File: src/rtl/gt_drp_pkg.sv
`default_nettype none
// +--------------------------------------------------------------------------+
// | gt_drp_pkg : shared constants for the GT DRP arbiter                     |
// | Rev 1.0                                                                  |
// +--------------------------------------------------------------------------+
package gt_drp_pkg;

    localparam int DRP_AW = 9;
    localparam int DRP_DW = 16;

    localparam logic [DRP_DW-1:0] MASK_ALL = 16'hFFFF;

    localparam logic [2:0] ST_IDLE     = 3'd0;
    localparam logic [2:0] ST_RD_ISSUE = 3'd1;
    localparam logic [2:0] ST_RD_WAIT  = 3'd2;
    localparam logic [2:0] ST_WR_ISSUE = 3'd3;
    localparam logic [2:0] ST_WR_WAIT  = 3'd4;
    localparam logic [2:0] ST_DONE     = 3'd5;

    // Masked bits come from the new data, the rest from the value read back.
    function automatic logic [DRP_DW-1:0] rmw_merge(
        input logic [DRP_DW-1:0] data,
        input logic [DRP_DW-1:0] mask,
        input logic [DRP_DW-1:0] old
    );
        return (data & mask) | (old & ~mask);
    endfunction

endpackage
`default_nettype wire

File: src/rtl/gt_drp_rr_arb.sv
`default_nettype none
// +--------------------------------------------------------------------------+
// | gt_drp_rr_arb : combinational round-robin grant, search starts at ptr    |
// | Rev 1.0                                                                  |
// +--------------------------------------------------------------------------+
module gt_drp_rr_arb #(
    parameter int NREQ  = 4,
    parameter int PTR_W = $clog2(NREQ)
) (
    input  logic [NREQ-1:0]  req,
    input  logic [PTR_W-1:0] ptr,
    output logic [NREQ-1:0]  grant,
    output logic             valid
);

    logic [NREQ-1:0] w_hi_mask;
    logic [NREQ-1:0] w_masked;
    logic [NREQ-1:0] w_pick;

    for (genvar i = 0; i < NREQ; i++) begin : g_mask
        assign w_hi_mask[i] = (PTR_W'(i) >= ptr);
    end

    // Requests at or above the pointer win; otherwise wrap to the lowest one.
    assign w_masked = req & w_hi_mask;
    assign w_pick   = (|w_masked) ? w_masked : req;
    assign grant    = w_pick & (-w_pick);
    assign valid    = |req;

endmodule
`default_nettype wire

File: src/rtl/gt_drp_arbiter.sv
`default_nettype none
// +--------------------------------------------------------------------------+
// | gt_drp_arbiter : round-robin sharing of one GT DRP port (rd/wr/RMW)      |
// | Rev 1.0                                                                  |
// +--------------------------------------------------------------------------+
module gt_drp_arbiter
    import gt_drp_pkg::*;
#(
    parameter int NREQ    = 4,
    parameter int TIMEOUT = 64
) (
    input  logic                     clock,
    input  logic                     reset,
    input  logic [NREQ-1:0]          req_valid,
    input  logic [NREQ-1:0]          req_we,
    input  logic [NREQ*DRP_AW-1:0]   req_address,
    input  logic [NREQ*DRP_DW-1:0]   req_data,
    input  logic [NREQ*DRP_DW-1:0]   req_mask,
    output logic [NREQ-1:0]          ack,
    output logic [DRP_DW-1:0]        rdata,
    output logic                     error,
    output logic                     busy,
    output logic [DRP_AW-1:0]        drp_address,
    output logic                     drp_en,
    output logic                     drp_we,
    output logic [DRP_DW-1:0]        drp_di,
    input  logic [DRP_DW-1:0]        drp_do,
    input  logic                     drp_ready
);

    localparam int PTR_W = $clog2(NREQ);
    localparam int CNT_W = $clog2(TIMEOUT);

    logic [2:0]        r_state;
    logic [PTR_W-1:0]  r_ptr;
    logic [NREQ-1:0]   r_grant;
    logic              r_rmw;
    logic [DRP_DW-1:0] r_data;
    logic [DRP_DW-1:0] r_mask;
    logic [CNT_W-1:0]  r_cnt;

    logic [NREQ-1:0]   w_grant;
    logic              w_valid;
    logic [PTR_W-1:0]  w_sel_idx;
    logic [PTR_W-1:0]  w_next_ptr;
    logic              w_sel_we;
    logic [DRP_AW-1:0] w_sel_addr;
    logic [DRP_DW-1:0] w_sel_data;
    logic [DRP_DW-1:0] w_sel_mask;
    logic              w_timeout;

    gt_drp_rr_arb #(
        .NREQ  (NREQ),
        .PTR_W (PTR_W)
    ) u_rr_arb (
        .req   (req_valid),
        .ptr   (r_ptr),
        .grant (w_grant),
        .valid (w_valid)
    );

    always_comb begin
        w_sel_idx  = '0;
        w_sel_we   = 1'b0;
        w_sel_addr = '0;
        w_sel_data = '0;
        w_sel_mask = '0;
        for (int i = 0; i < NREQ; i++) begin
            if (w_grant[i]) begin
                w_sel_idx  = PTR_W'(i);
                w_sel_we   = req_we[i];
                w_sel_addr = req_address[i*DRP_AW +: DRP_AW];
                w_sel_data = req_data[i*DRP_DW +: DRP_DW];
                w_sel_mask = req_mask[i*DRP_DW +: DRP_DW];
            end
        end
    end

    assign w_next_ptr = (w_sel_idx == PTR_W'(NREQ - 1)) ? '0 : w_sel_idx + PTR_W'(1);
    assign w_timeout  = (r_cnt == CNT_W'(TIMEOUT - 1));

    always_ff @(posedge clock or posedge reset) begin
        if (reset) begin
            r_state     <= ST_IDLE;
            r_ptr       <= '0;
            r_grant     <= '0;
            r_rmw       <= 1'b0;
            r_data      <= '0;
            r_mask      <= '0;
            r_cnt       <= '0;
            ack         <= '0;
            rdata       <= '0;
            error       <= 1'b0;
            busy        <= 1'b0;
            drp_address <= '0;
            drp_en      <= 1'b0;
            drp_we      <= 1'b0;
            drp_di      <= '0;
        end else begin
            ack <= '0;
            case (r_state)
                ST_IDLE: begin
                    if (w_valid) begin
                        r_grant     <= w_grant;
                        r_ptr       <= w_next_ptr;
                        r_rmw       <= w_sel_we && (w_sel_mask != MASK_ALL);
                        r_data      <= w_sel_data;
                        r_mask      <= w_sel_mask;
                        r_cnt       <= '0;
                        drp_address <= w_sel_addr;
                        rdata       <= '0;
                        error       <= 1'b0;
                        busy        <= 1'b1;
                        drp_en      <= 1'b1;
                        if (w_sel_we && (w_sel_mask == MASK_ALL)) begin
                            drp_we  <= 1'b1;
                            drp_di  <= w_sel_data;
                            r_state <= ST_WR_ISSUE;
                        end else begin
                            drp_we  <= 1'b0;
                            r_state <= ST_RD_ISSUE;
                        end
                    end
                end
                ST_RD_ISSUE: begin
                    drp_en  <= 1'b0;
                    drp_we  <= 1'b0;
                    r_cnt   <= '0;
                    r_state <= ST_RD_WAIT;
                end
                ST_RD_WAIT: begin
                    if (drp_ready) begin
                        rdata <= drp_do;
                        if (r_rmw) begin
                            drp_di  <= rmw_merge(r_data, r_mask, drp_do);
                            drp_en  <= 1'b1;
                            drp_we  <= 1'b1;
                            r_state <= ST_WR_ISSUE;
                        end else begin
                            ack     <= r_grant;
                            r_state <= ST_DONE;
                        end
                    end else if (w_timeout) begin
                        // A timed-out RMW read never issues its write.
                        rdata   <= '0;
                        error   <= 1'b1;
                        ack     <= r_grant;
                        r_state <= ST_DONE;
                    end else begin
                        r_cnt <= r_cnt + CNT_W'(1);
                    end
                end
                ST_WR_ISSUE: begin
                    drp_en  <= 1'b0;
                    drp_we  <= 1'b0;
                    r_cnt   <= '0;
                    r_state <= ST_WR_WAIT;
                end
                ST_WR_WAIT: begin
                    if (drp_ready) begin
                        ack     <= r_grant;
                        r_state <= ST_DONE;
                    end else if (w_timeout) begin
                        rdata   <= '0;
                        error   <= 1'b1;
                        ack     <= r_grant;
                        r_state <= ST_DONE;
                    end else begin
                        r_cnt <= r_cnt + CNT_W'(1);
                    end
                end
                ST_DONE: begin
                    error   <= 1'b0;
                    busy    <= 1'b0;
                    r_state <= ST_IDLE;
                end
                default: begin
                    drp_en  <= 1'b0;
                    drp_we  <= 1'b0;
                    busy    <= 1'b0;
                    r_state <= ST_IDLE;
                end
            endcase
        end
    end

endmodule
`default_nettype wire

File: config.mk
export PLATFORM = asap7
export DESIGN_NAME = gt_drp_arbiter
export DESIGN_NICKNAME = d
export VERILOG_FILES = /design/src/rtl/gt_drp_pkg.sv /design/src/rtl/gt_drp_rr_arb.sv /design/src/rtl/gt_drp_arbiter.sv
export SDC_FILE = /design/constraint.sdc
export NUM_CORES = 1
export LEC_CHECK = 0
export ABC_AREA = 1
export BUFFER_PORTS_ARGS = -buffer_cell BUFx2_ASAP7_75t_R
export CAP_MARGIN = 15
export CELL_PAD_IN_SITES_DETAIL_PLACEMENT = 1
export CELL_PAD_IN_SITES_GLOBAL_PLACEMENT = 1
export CORE_MARGIN = 1
export CORE_UTILIZATION = 41
export CORNER = TC
export CTS_CLUSTER_SIZE = 16
export DETAILED_ROUTE_END_ITERATION = 7
export GPL_TIMING_DRIVEN = 0
export MAX_ROUTING_LAYER = M5
export PLACE_DENSITY_LB_ADDON = 0.1
export SYNTH_ARGS = -nofsm -noshare
export SYNTH_HDL_FRONTEND = slang
export SYNTH_HIERARCHICAL = 1
export SYNTH_MINIMUM_KEEP_SIZE = 0
export SYNTH_SLANG_ARGS = --single-unit
File: constraint.sdc
# times in ps, capacitances in fF
create_clock -name clock -period 585 [get_ports clock]
set_input_delay 29.25 -clock clock [delete_from_list [all_inputs] [get_ports clock]]
set_output_delay 29.25 -clock clock [all_outputs]
set_load 1 [all_outputs]
==> results of run 1 <==
cells by family after synthesis:
group           Yosys count
compound gates          308
simple gates            237
buf+inv                 170
flops                    97
other cells               1
per-layer routing:
| metal | vias up | share of wire (%) | track usage [%] |
|---|---|---|---|
| M1 | 3461 | - | - |
| M4 | 156 | 8.7 | 3.72 |
| M6 | 0 | 0 | - |
| M5 | 0 | 5.2 | 3.57 |
| M7 | - | 0 | - |
| M3 | 494 | 48 | 22.7 |
| M2 | 4881 | 38 | 25.0 |
synthesized netlist by cell type:
library cell,instances
OA22x2_ASAP7_75t_R,1
BUFx3_ASAP7_75t_R,6
BUFx2_ASAP7_75t_R,35
AOI21x1_ASAP7_75t_R,86
NOR2x1_ASAP7_75t_R,50
INVx1_ASAP7_75t_R,117
AND3x1_ASAP7_75t_R,11
NAND3x1_ASAP7_75t_R,17
NOR2x2_ASAP7_75t_R,2
OAI21x1_ASAP7_75t_R,59
OR4x1_ASAP7_75t_R,3
BUFx6f_ASAP7_75t_R,5
OR3x1_ASAP7_75t_R,11
INVx2_ASAP7_75t_R,3
BUFx12f_ASAP7_75t_R,1
NOR3x1_ASAP7_75t_R,2
OA21x2_ASAP7_75t_R,10
BUFx4f_ASAP7_75t_R,2
AO221x1_ASAP7_75t_R,3
OAI22x1_ASAP7_75t_R,34
TIEHIx1_ASAP7_75t_R,1
AND4x1_ASAP7_75t_R,1
AOI22x1_ASAP7_75t_R,1
DFFASRHQNx1_ASAP7_75t_R,97
NAND2x2_ASAP7_75t_R,10
AO21x1_ASAP7_75t_R,64
INVx3_ASAP7_75t_R,1
OA211x2_ASAP7_75t_R,23
NAND2x1_ASAP7_75t_R,63
AO22x1_ASAP7_75t_R,27
AND2x2_ASAP7_75t_R,67
stage by stage:
step                      util (%)  power [mW]  area [um2]  setup slack [ps]  hold slack, ps
after CTS                     55.0        1.22         137              2.40           0.271
after floorplan                  -       0.942         109              70.5            38.2
after global routing          55.5        1.28         138              14.2          0.0977
after global placement        52.0        1.09         130              4.95            55.7
final                         55.5        1.23         138              38.1            2.11
after detailed placement      52.3        1.10         130             -1.27            56.3
worst min-delay path by stage:
stage | end | slack [ps]
after floorplan | rdata[0]$_DFFE_PP0P_ | 38
after global placement | rdata[11]$_DFFE_PP0P_ | 56
after detailed placement | rdata[8]$_DFFE_PP0P_ | 56
after CTS | r_data[4]$_DFFE_PP0P_ | 0.3
after global routing | r_data[8]$_DFFE_PP0P_ | 0.1
final | r_mask[9]$_DFFE_PP0P_ | 2
power by group through the flow:
| stage | Clock (mW) | Sequential, mW | Combinational [mW] |
|---|---|---|---|
| finish | 0.118 | 0.338 | 0.770 |
| global route | 0.125 | 0.343 | 0.809 |
| CTS | 0.118 | 0.338 | 0.768 |
| detailed placement | 0 | 0.345 | 0.754 |
| global placement | 0 | 0.344 | 0.745 |
| floorplan | 0 | 0.334 | 0.608 |
tightest hold or removal path: stages:
cell and delay, ps:
BUFx2_ASAP7_75t_R 15, INVx1_ASAP7_75t_R 8, OAI21x1_ASAP7_75t_R 9, OAI21x1_ASAP7_75t_R 18, OAI21x1_ASAP7_75t_R 10
registers in the layout, indices dropped and copies added, names as in the netlist, 4 cells and up:
| register | count |
|---|---|
| ack | 4 |
| drp_address | 9 |
| drp_di | 16 |
| r_cnt | 6 |
| r_data | 16 |
| r_grant | 4 |
| r_mask | 16 |
| rdata | 16 |
timing repair:
item / CTS / global route
endpoints found under the setup margin: 9 / 11
hold buffers: 57 / 14
hold endpoints to repair: 78 / 12
gates resized for setup: 1 / 0
pin swaps: 0 / 1
setup buffers: 0 / 1
layout make-up:
| type | count | area, um2 |
|---|---|---|
| Clock buffer | 9 | 0.919 |
| Sequential cell | 97 | 36.8 |
| Tap cell | 116 | 3.38 |
| Clock inverter | 7 | 1.69 |
| Fill cell | 1969 | 111 |
| Inverter | 121 | 5.39 |
| Multi-Input combinational cell | 545 | 58.4 |
| Buffer | 49 | 4.30 |
| Tie cell | 97 | 4.24 |
| Timing Repair Buffer | 312 | 23.3 |
==> results.sh, run 1 <==
export IMPL_floorplan_initialDensity_pct=42.0
export IMPL_globalplace_congestion=0.605
export IMPL_critPathMostFrequentCell="OAI21x1_ASAP7_75t_R"
export IMPL_max_clock_freq_ghz=1.83
export IMPL_critical_path_top_delay_family="compound AO/OA/AOI/OAI gates"
export IMPL_post_route_drc_count=0
export IMPL_die_height_um=18.0
export IMPL_power_frac_seq_pct=27.5
export IMPL_max_cap_violations=0
export IMPL_cellPowerDensity_nw_per_um2=8860
export IMPL_worst_setup_path_startpoint="r_ptr[1]$_DFFE_PP0P_"
export IMPL_clkPwrFrac_pct=9.7
export IMPL_finalSetupViolations=0
export IMPL_worst_skew_pair_late_latency_ps=70
export IMPL_finalHoldViolCount=0
export IMPL_clk_pin_slew_ps=33
export IMPL_timing_hold_worst_class="in -> reg"
export IMPL_rr_worst_depth=19
export IMPL_unrepaired_setup_endpoints_after_global_routing="no"
export IMPL_layout_cells_most_common_list="BUFx2_ASAP7_75t_R (344), INVx1_ASAP7_75t_R (116), DFFASRHQNx1_ASAP7_75t_R (97), TIEHIx1_ASAP7_75t_R (97), AOI21x1_ASAP7_75t_R (86)"
export IMPL_cp_depth=19
export IMPL_postSynthRegisterBits=97
export IMPL_setup_total_negative_slack_ps=0
export IMPL_dr_first_iter_drc_count=147
export IMPL_clock_skew_final_ps=6.27
export IMPL_m4RoutedLength_um=262
export IMPL_drt_antenna_violating_nets=0
export IMPL_ctsLongestPathBuffers=2
export IMPL_p_comb_share_pct=62.8
export IMPL_design_final_nets=1423
export IMPL_synth_largest_area_cell="DFFASRHQNx1_ASAP7_75t_R"
export IMPL_final_period_minus_worst_setup_slack_ps=547
export IMPL_run_status="completed"
export IMPL_numPlacedInstances=1265
export IMPL_wl_m3_um=1450
export IMPL_num_rows=58
export IMPL_period_share_pct=93.5
export IMPL_critical_path_end="drp_di[0]$_DFFE_PP0P_"
export IMPL_critical_path_peak_fanout=10
export IMPL_syn_area_um2=105
export IMPL_yosys_warnings=33
export IMPL_internal_power_mw=0.650
export IMPL_cts_made_buffers=9
export IMPL_core_region_area_um2=249
export IMPL_power_net_switching_mw=0.576
export IMPL_final_layout_size_suffix_gt1_share_pct=40.1
export IMPL_timing_rr_start="r_ptr[1]$_DFFE_PP0P_"
export IMPL_vias=8992
export IMPL_crit_path_top_delay_cell="DFFASRHQNx1_ASAP7_75t_R"
export IMPL_grt_pass1_wl_um=4600
export IMPL_cellLeakagePower_nw=101
export IMPL_layout_commonest_cell="BUFx2_ASAP7_75t_R"
export IMPL_synth_sequential_area_ratio_pct=35.1
export IMPL_synth_compound_area_share_pct=33.8
export IMPL_cts_num_sinks=97
export IMPL_post_drt_wl_per_cell_um=2.22
export IMPL_drt_vias_per_instance=6.65
export IMPL_pin_count=240
export IMPL_post_layout_cell_count=1353
export IMPL_post_dp_hpwl_um=2460
export IMPL_grt_usage_pct=14.6
export IMPL_rrSetupSlack_ps=38
export IMPL_syn_instance_count=813
export IMPL_vdd_ir_drop_max_uv=3450
export IMPL_power_switching_fraction_pct=46.9
export IMPL_cp_required_ps=639
export IMPL_timing_final_max_slew_violations=0
export IMPL_cp_buffers_inverters=5
export IMPL_port_buffers=238
export IMPL_end_kind="flip-flop"
export IMPL_timing_hold_worst_start="req_mask[25]"
export IMPL_wl_m2_um=1130
export IMPL_width_of_the_die_um=18.0
export IMPL_globalRoute_totalOverflow=0
export IMPL_cp_cell_instances="INVx1, INVx3, OAI21x1, NAND2x1, AOI21x1, NOR3x1, BUFx12f, BUFx6f, AOI21x1, OAI21x1, OAI21x1, NOR2x1, AND2x2, NAND2x1, NOR2x1, AOI21x1, BUFx6f, OAI21x1, NAND2x2"
export IMPL_dominant_combinational_cell_family_by_area_after_synthesis="compound AO/OA/AOI/OAI gates"
export IMPL_slowest_delay_ps=70
export IMPL_synth_adder_area_share_pct=0
export IMPL_worstSetupPathType="reg -> reg"
export IMPL_whs_path_depth=5
export IMPL_drt_first_pass_iters=4
export IMPL_synth_top_area_share_pct=35.1
export IMPL_synth_avg_cell_area_um2=0.129
export IMPL_slew_limit_headroom_pct=61.6
export IMPL_syn2layout_area_growth_pct=32.0
export IMPL_num_antenna_cells=0
export IMPL_timing_critical_path_from_type="flip-flop"
export IMPL_cts_max_level=3
export IMPL_cts_root_buf="BUFx4_ASAP7_75t_R"
export IMPL_tritoncts_clock_tree="done"
export IMPL_die_area_um2=324
export IMPL_first_global_vias=8736
export IMPL_critical_path_arrival_ps=601
export IMPL_synth_simple_gate_area_share_pct=21.8
export IMPL_grt_max_degree=39
export IMPL_synth_top_cells_by_area="DFFASRHQNx1_ASAP7_75t_R (35%), AOI21x1_ASAP7_75t_R (9.6%), OAI21x1_ASAP7_75t_R (6.6%)"
export IMPL_worstReg2RegEnd="drp_di[0]$_DFFE_PP0P_"
export IMPL_postRouteWirelength_um=3010
export IMPL_tightest_slew_ps=123
export IMPL_synth_xor_area_share_pct=0
export IMPL_yosysUniqueCellTypes=31
(Power assumes the default switching activity.)
==> run 2: changes to the inputs <==
--- a/config.mk
+++ b/config.mk
@@ -18,6 +18,7 @@
 export GPL_TIMING_DRIVEN = 0
 export MAX_ROUTING_LAYER = M5
 export PLACE_DENSITY_LB_ADDON = 0.1
+export RECOVER_POWER = 100
 export SYNTH_ARGS = -nofsm -noshare
 export SYNTH_HDL_FRONTEND = slang
 export SYNTH_HIERARCHICAL = 1
==> run 2 against run 1 <==
Against the previous run: combinational power about the same; global-route usage unchanged; largest power group unchanged; power down 0.23%; via count up 0.10%; first-iteration DRC count down 2.7%; final cell count unchanged; critical endpoint is now drp_di[7]$_DFFE_PP0P_.
==> results.sh, run 2 (same netlist as run 1, synthesis figures left out) <==
export IMPL_rrSetupSlack_ps=31
export IMPL_crit_path_top_delay_cell="DFFASRHQNx1_ASAP7_75t_R"
export IMPL_timing_hold_worst_class="in -> reg"
export IMPL_final_hold_worst_slack_ps=2.40
export IMPL_timing_critical_path_from_type="flip-flop"
export IMPL_cellLeakagePower_nw=99.7
export IMPL_critical_path_arrival_ps=606
export IMPL_drt_first_pass_iters=4
export IMPL_max_cap_violations=0
export IMPL_design_final_nets=1423
export IMPL_grt_usage_pct=14.6
export IMPL_hold_end="r_data[2]$_DFFE_PP0P_"
export IMPL_drt_antenna_violating_nets=0
export IMPL_clkPwrFrac_pct=9.7
export IMPL_worstSetupPathType="reg -> reg"
export IMPL_num_rows=58
export IMPL_m4RoutedLength_um=256
export IMPL_globalplace_congestion=0.605
export IMPL_clk_pin_slew_ps=35
export IMPL_internal_power_mw=0.648
export IMPL_slowest_delay_ps=70
export IMPL_finalHoldViolCount=0
export IMPL_die_height_um=18.0
export IMPL_wl_m3_um=1460
export IMPL_drt_vias_per_instance=6.65
export IMPL_syn2layout_area_growth_pct=31.4
export IMPL_timing_final_max_slew_violations=0
export IMPL_whs_path_depth=4
export IMPL_pin_count=240
export IMPL_dr_first_iter_drc_count=143
export IMPL_first_global_vias=8736
export IMPL_cts_root_buf="BUFx4_ASAP7_75t_R"
export IMPL_finalSetupViolations=0
export IMPL_vdd_ir_drop_max_uv=3450
export IMPL_cts_made_buffers=9
export IMPL_worst_skew_pair_late_latency_ps=70
export IMPL_worstReg2RegEnd="drp_di[7]$_DFFE_PP0P_"
export IMPL_final_layout_size_suffix_gt1_share_pct=39.9
export IMPL_run_status="completed"
export IMPL_num_antenna_cells=0
export IMPL_floorplan_initialDensity_pct=42.0
export IMPL_layout_commonest_cell="BUFx2_ASAP7_75t_R"
export IMPL_power_frac_seq_pct=27.6
export IMPL_vias=9001
export IMPL_layout_cells_most_common_list="BUFx2_ASAP7_75t_R (349), INVx1_ASAP7_75t_R (119), DFFASRHQNx1_ASAP7_75t_R (97), TIEHIx1_ASAP7_75t_R (97), AOI21x1_ASAP7_75t_R (86)"
export IMPL_cp_required_ps=637
export IMPL_grt_pass1_wl_um=4600
export IMPL_cts_num_sinks=97
export IMPL_globalRoute_totalOverflow=0
export IMPL_post_layout_cell_count=1353
export IMPL_max_clock_freq_ghz=1.80
export IMPL_numPlacedInstances=1265
export IMPL_width_of_the_die_um=18.0
export IMPL_core_region_area_um2=249
export IMPL_top_layer="M5"
export IMPL_dpl_instance_area_um2=130
export IMPL_grt_max_degree=39
export IMPL_unrepaired_setup_endpoints_after_global_routing="no"
export IMPL_tritoncts_clock_tree="done"
export IMPL_port_buffers=238
export IMPL_tightest_slew_ps=314
export IMPL_rr_worst_depth=18
export IMPL_period_share_pct=94.7
export IMPL_placement_setup_worst_slack_ps=-1.27
export IMPL_final_period_minus_worst_setup_slack_ps=554
export IMPL_cp_cell_instances="INVx1, INVx3, OAI21x1, NAND2x1, AOI21x1, NOR3x1, BUFx2, BUFx3, AOI21x1, AOI21x1, NAND2x1, NOR2x1, NAND2x1, NOR2x1, AOI21x1, BUFx6f, OAI21x1, NAND2x2"
export IMPL_clock_skew_final_ps=5.98
export IMPL_critical_path_peak_fanout=10
export IMPL_timing_hold_worst_start="req_data[50]"
export IMPL_power_switching_fraction_pct=47.0
export IMPL_post_route_worst_setup_slack_ps=30.7
export IMPL_power_net_switching_mw=0.575
export IMPL_post_drt_wl_per_cell_um=2.22
export IMPL_layout_cell_area_non_filler_um2=138
export IMPL_cts_max_level=3
export IMPL_p_comb_share_pct=62.7
export IMPL_die_area_um2=324
export IMPL_ctsLongestPathBuffers=2
export IMPL_slew_limit_headroom_pct=1.81
export IMPL_end_kind="flip-flop"
export IMPL_post_dp_hpwl_um=2460
export IMPL_critPathMostFrequentCell="AOI21x1_ASAP7_75t_R"
export IMPL_fillerInstances=1972
export IMPL_post_route_drc_count=0
export IMPL_timing_rr_start="r_ptr[1]$_DFFE_PP0P_"
export IMPL_postRouteWirelength_um=3010
export IMPL_wl_m2_um=1140
export IMPL_cellPowerDensity_nw_per_um2=8880
run 2: metal layers:
metal  vias to the layer above  track usage, %
M2                        4893            25.0
M1                        3461               -
M4                         156            3.72
M5                           0            3.57
M6                           0               -
M3                         491            22.7
M7                           -               -
run 2: area by class of cell:
class	instances	area [um2]	share of cell area, %
Sequential cell	97	36.8	26.7
Buffer	49	4.23	3.07
Inverter	121	5.34	3.88
Clock inverter	7	1.69	1.23
Tap cell	116	3.38	2.46
Tie cell	97	4.24	3.08
Clock buffer	9	0.919	0.667
Multi-Input combinational cell	545	58.4	42.4
Timing Repair Buffer	312	22.8	16.5
run 2: power groups by stage:
stage / sequential [mW] / clock [mW] / combinational (mW)
after floorplan: 0.334 / 0 / 0.608
after global placement: 0.344 / 0 / 0.745
after detailed placement: 0.345 / 0 / 0.754
after CTS: 0.338 / 0.118 / 0.768
after global routing: 0.343 / 0.125 / 0.806
final: 0.338 / 0.118 / 0.767
run 2: metrics by stage:
step | power, mW | util (%) | TNS, ps
6_report | 1.22 | 55.2 | 0
5_1_grt | 1.27 | 55.2 | 0
4_1_cts | 1.22 | 55.0 | 0
3_5_place_dp | 1.10 | 52.3 | -2.86
3_3_place_gp | 1.09 | 52.0 | 0
2_1_floorplan | 0.942 | - | 0
run 2: what timing repair did:
item	4_1_cts	5_1_grt
setup endpoints to repair	9	11
endpoints found under the hold margin	78	12
gates cloned	0	0
hold buffers	57	14
pin swaps	0	1
setup buffers	0	1
gates resized for setup	1	0
run 2: how the worst max path moves through the flow:
stage / startpoint / to / slack (ps) / cells past startpoint
finish: r_ptr[1]$_DFFE_PP0P_ / drp_di[7]$_DFFE_PP0P_ / 31 / 18
global route: r_ptr[1]$_DFFE_PP0P_ / drp_di[2]$_DFFE_PP0P_ / 8 / 18
CTS: r_ptr[1]$_DFFE_PP0P_ / drp_di[5]$_DFFE_PP0P_ / 2 / 19
detailed placement: r_ptr[1]$_DFFE_PP0P_ / drp_di[5]$_DFFE_PP0P_ / -1 / 19
global placement: r_ptr[1]$_DFFE_PP0P_ / drp_di[5]$_DFFE_PP0P_ / 5 / 19
floorplan: r_ptr[1]$_DFFE_PP0P_ / drp_di[0]$_DFFE_PP0P_ / 70 / 19
run 2: critical path, delay by kind of cell, from the launching register on:
| family | cells | cell delay (ps) |
|---|---|---|
| AOI/OAI and AO/OA | 6 | 161 |
| buffers and inverters | 5 | 167 |
| DFF | 1 | 70 |
| and+or+nand+nor | 7 | 127 |
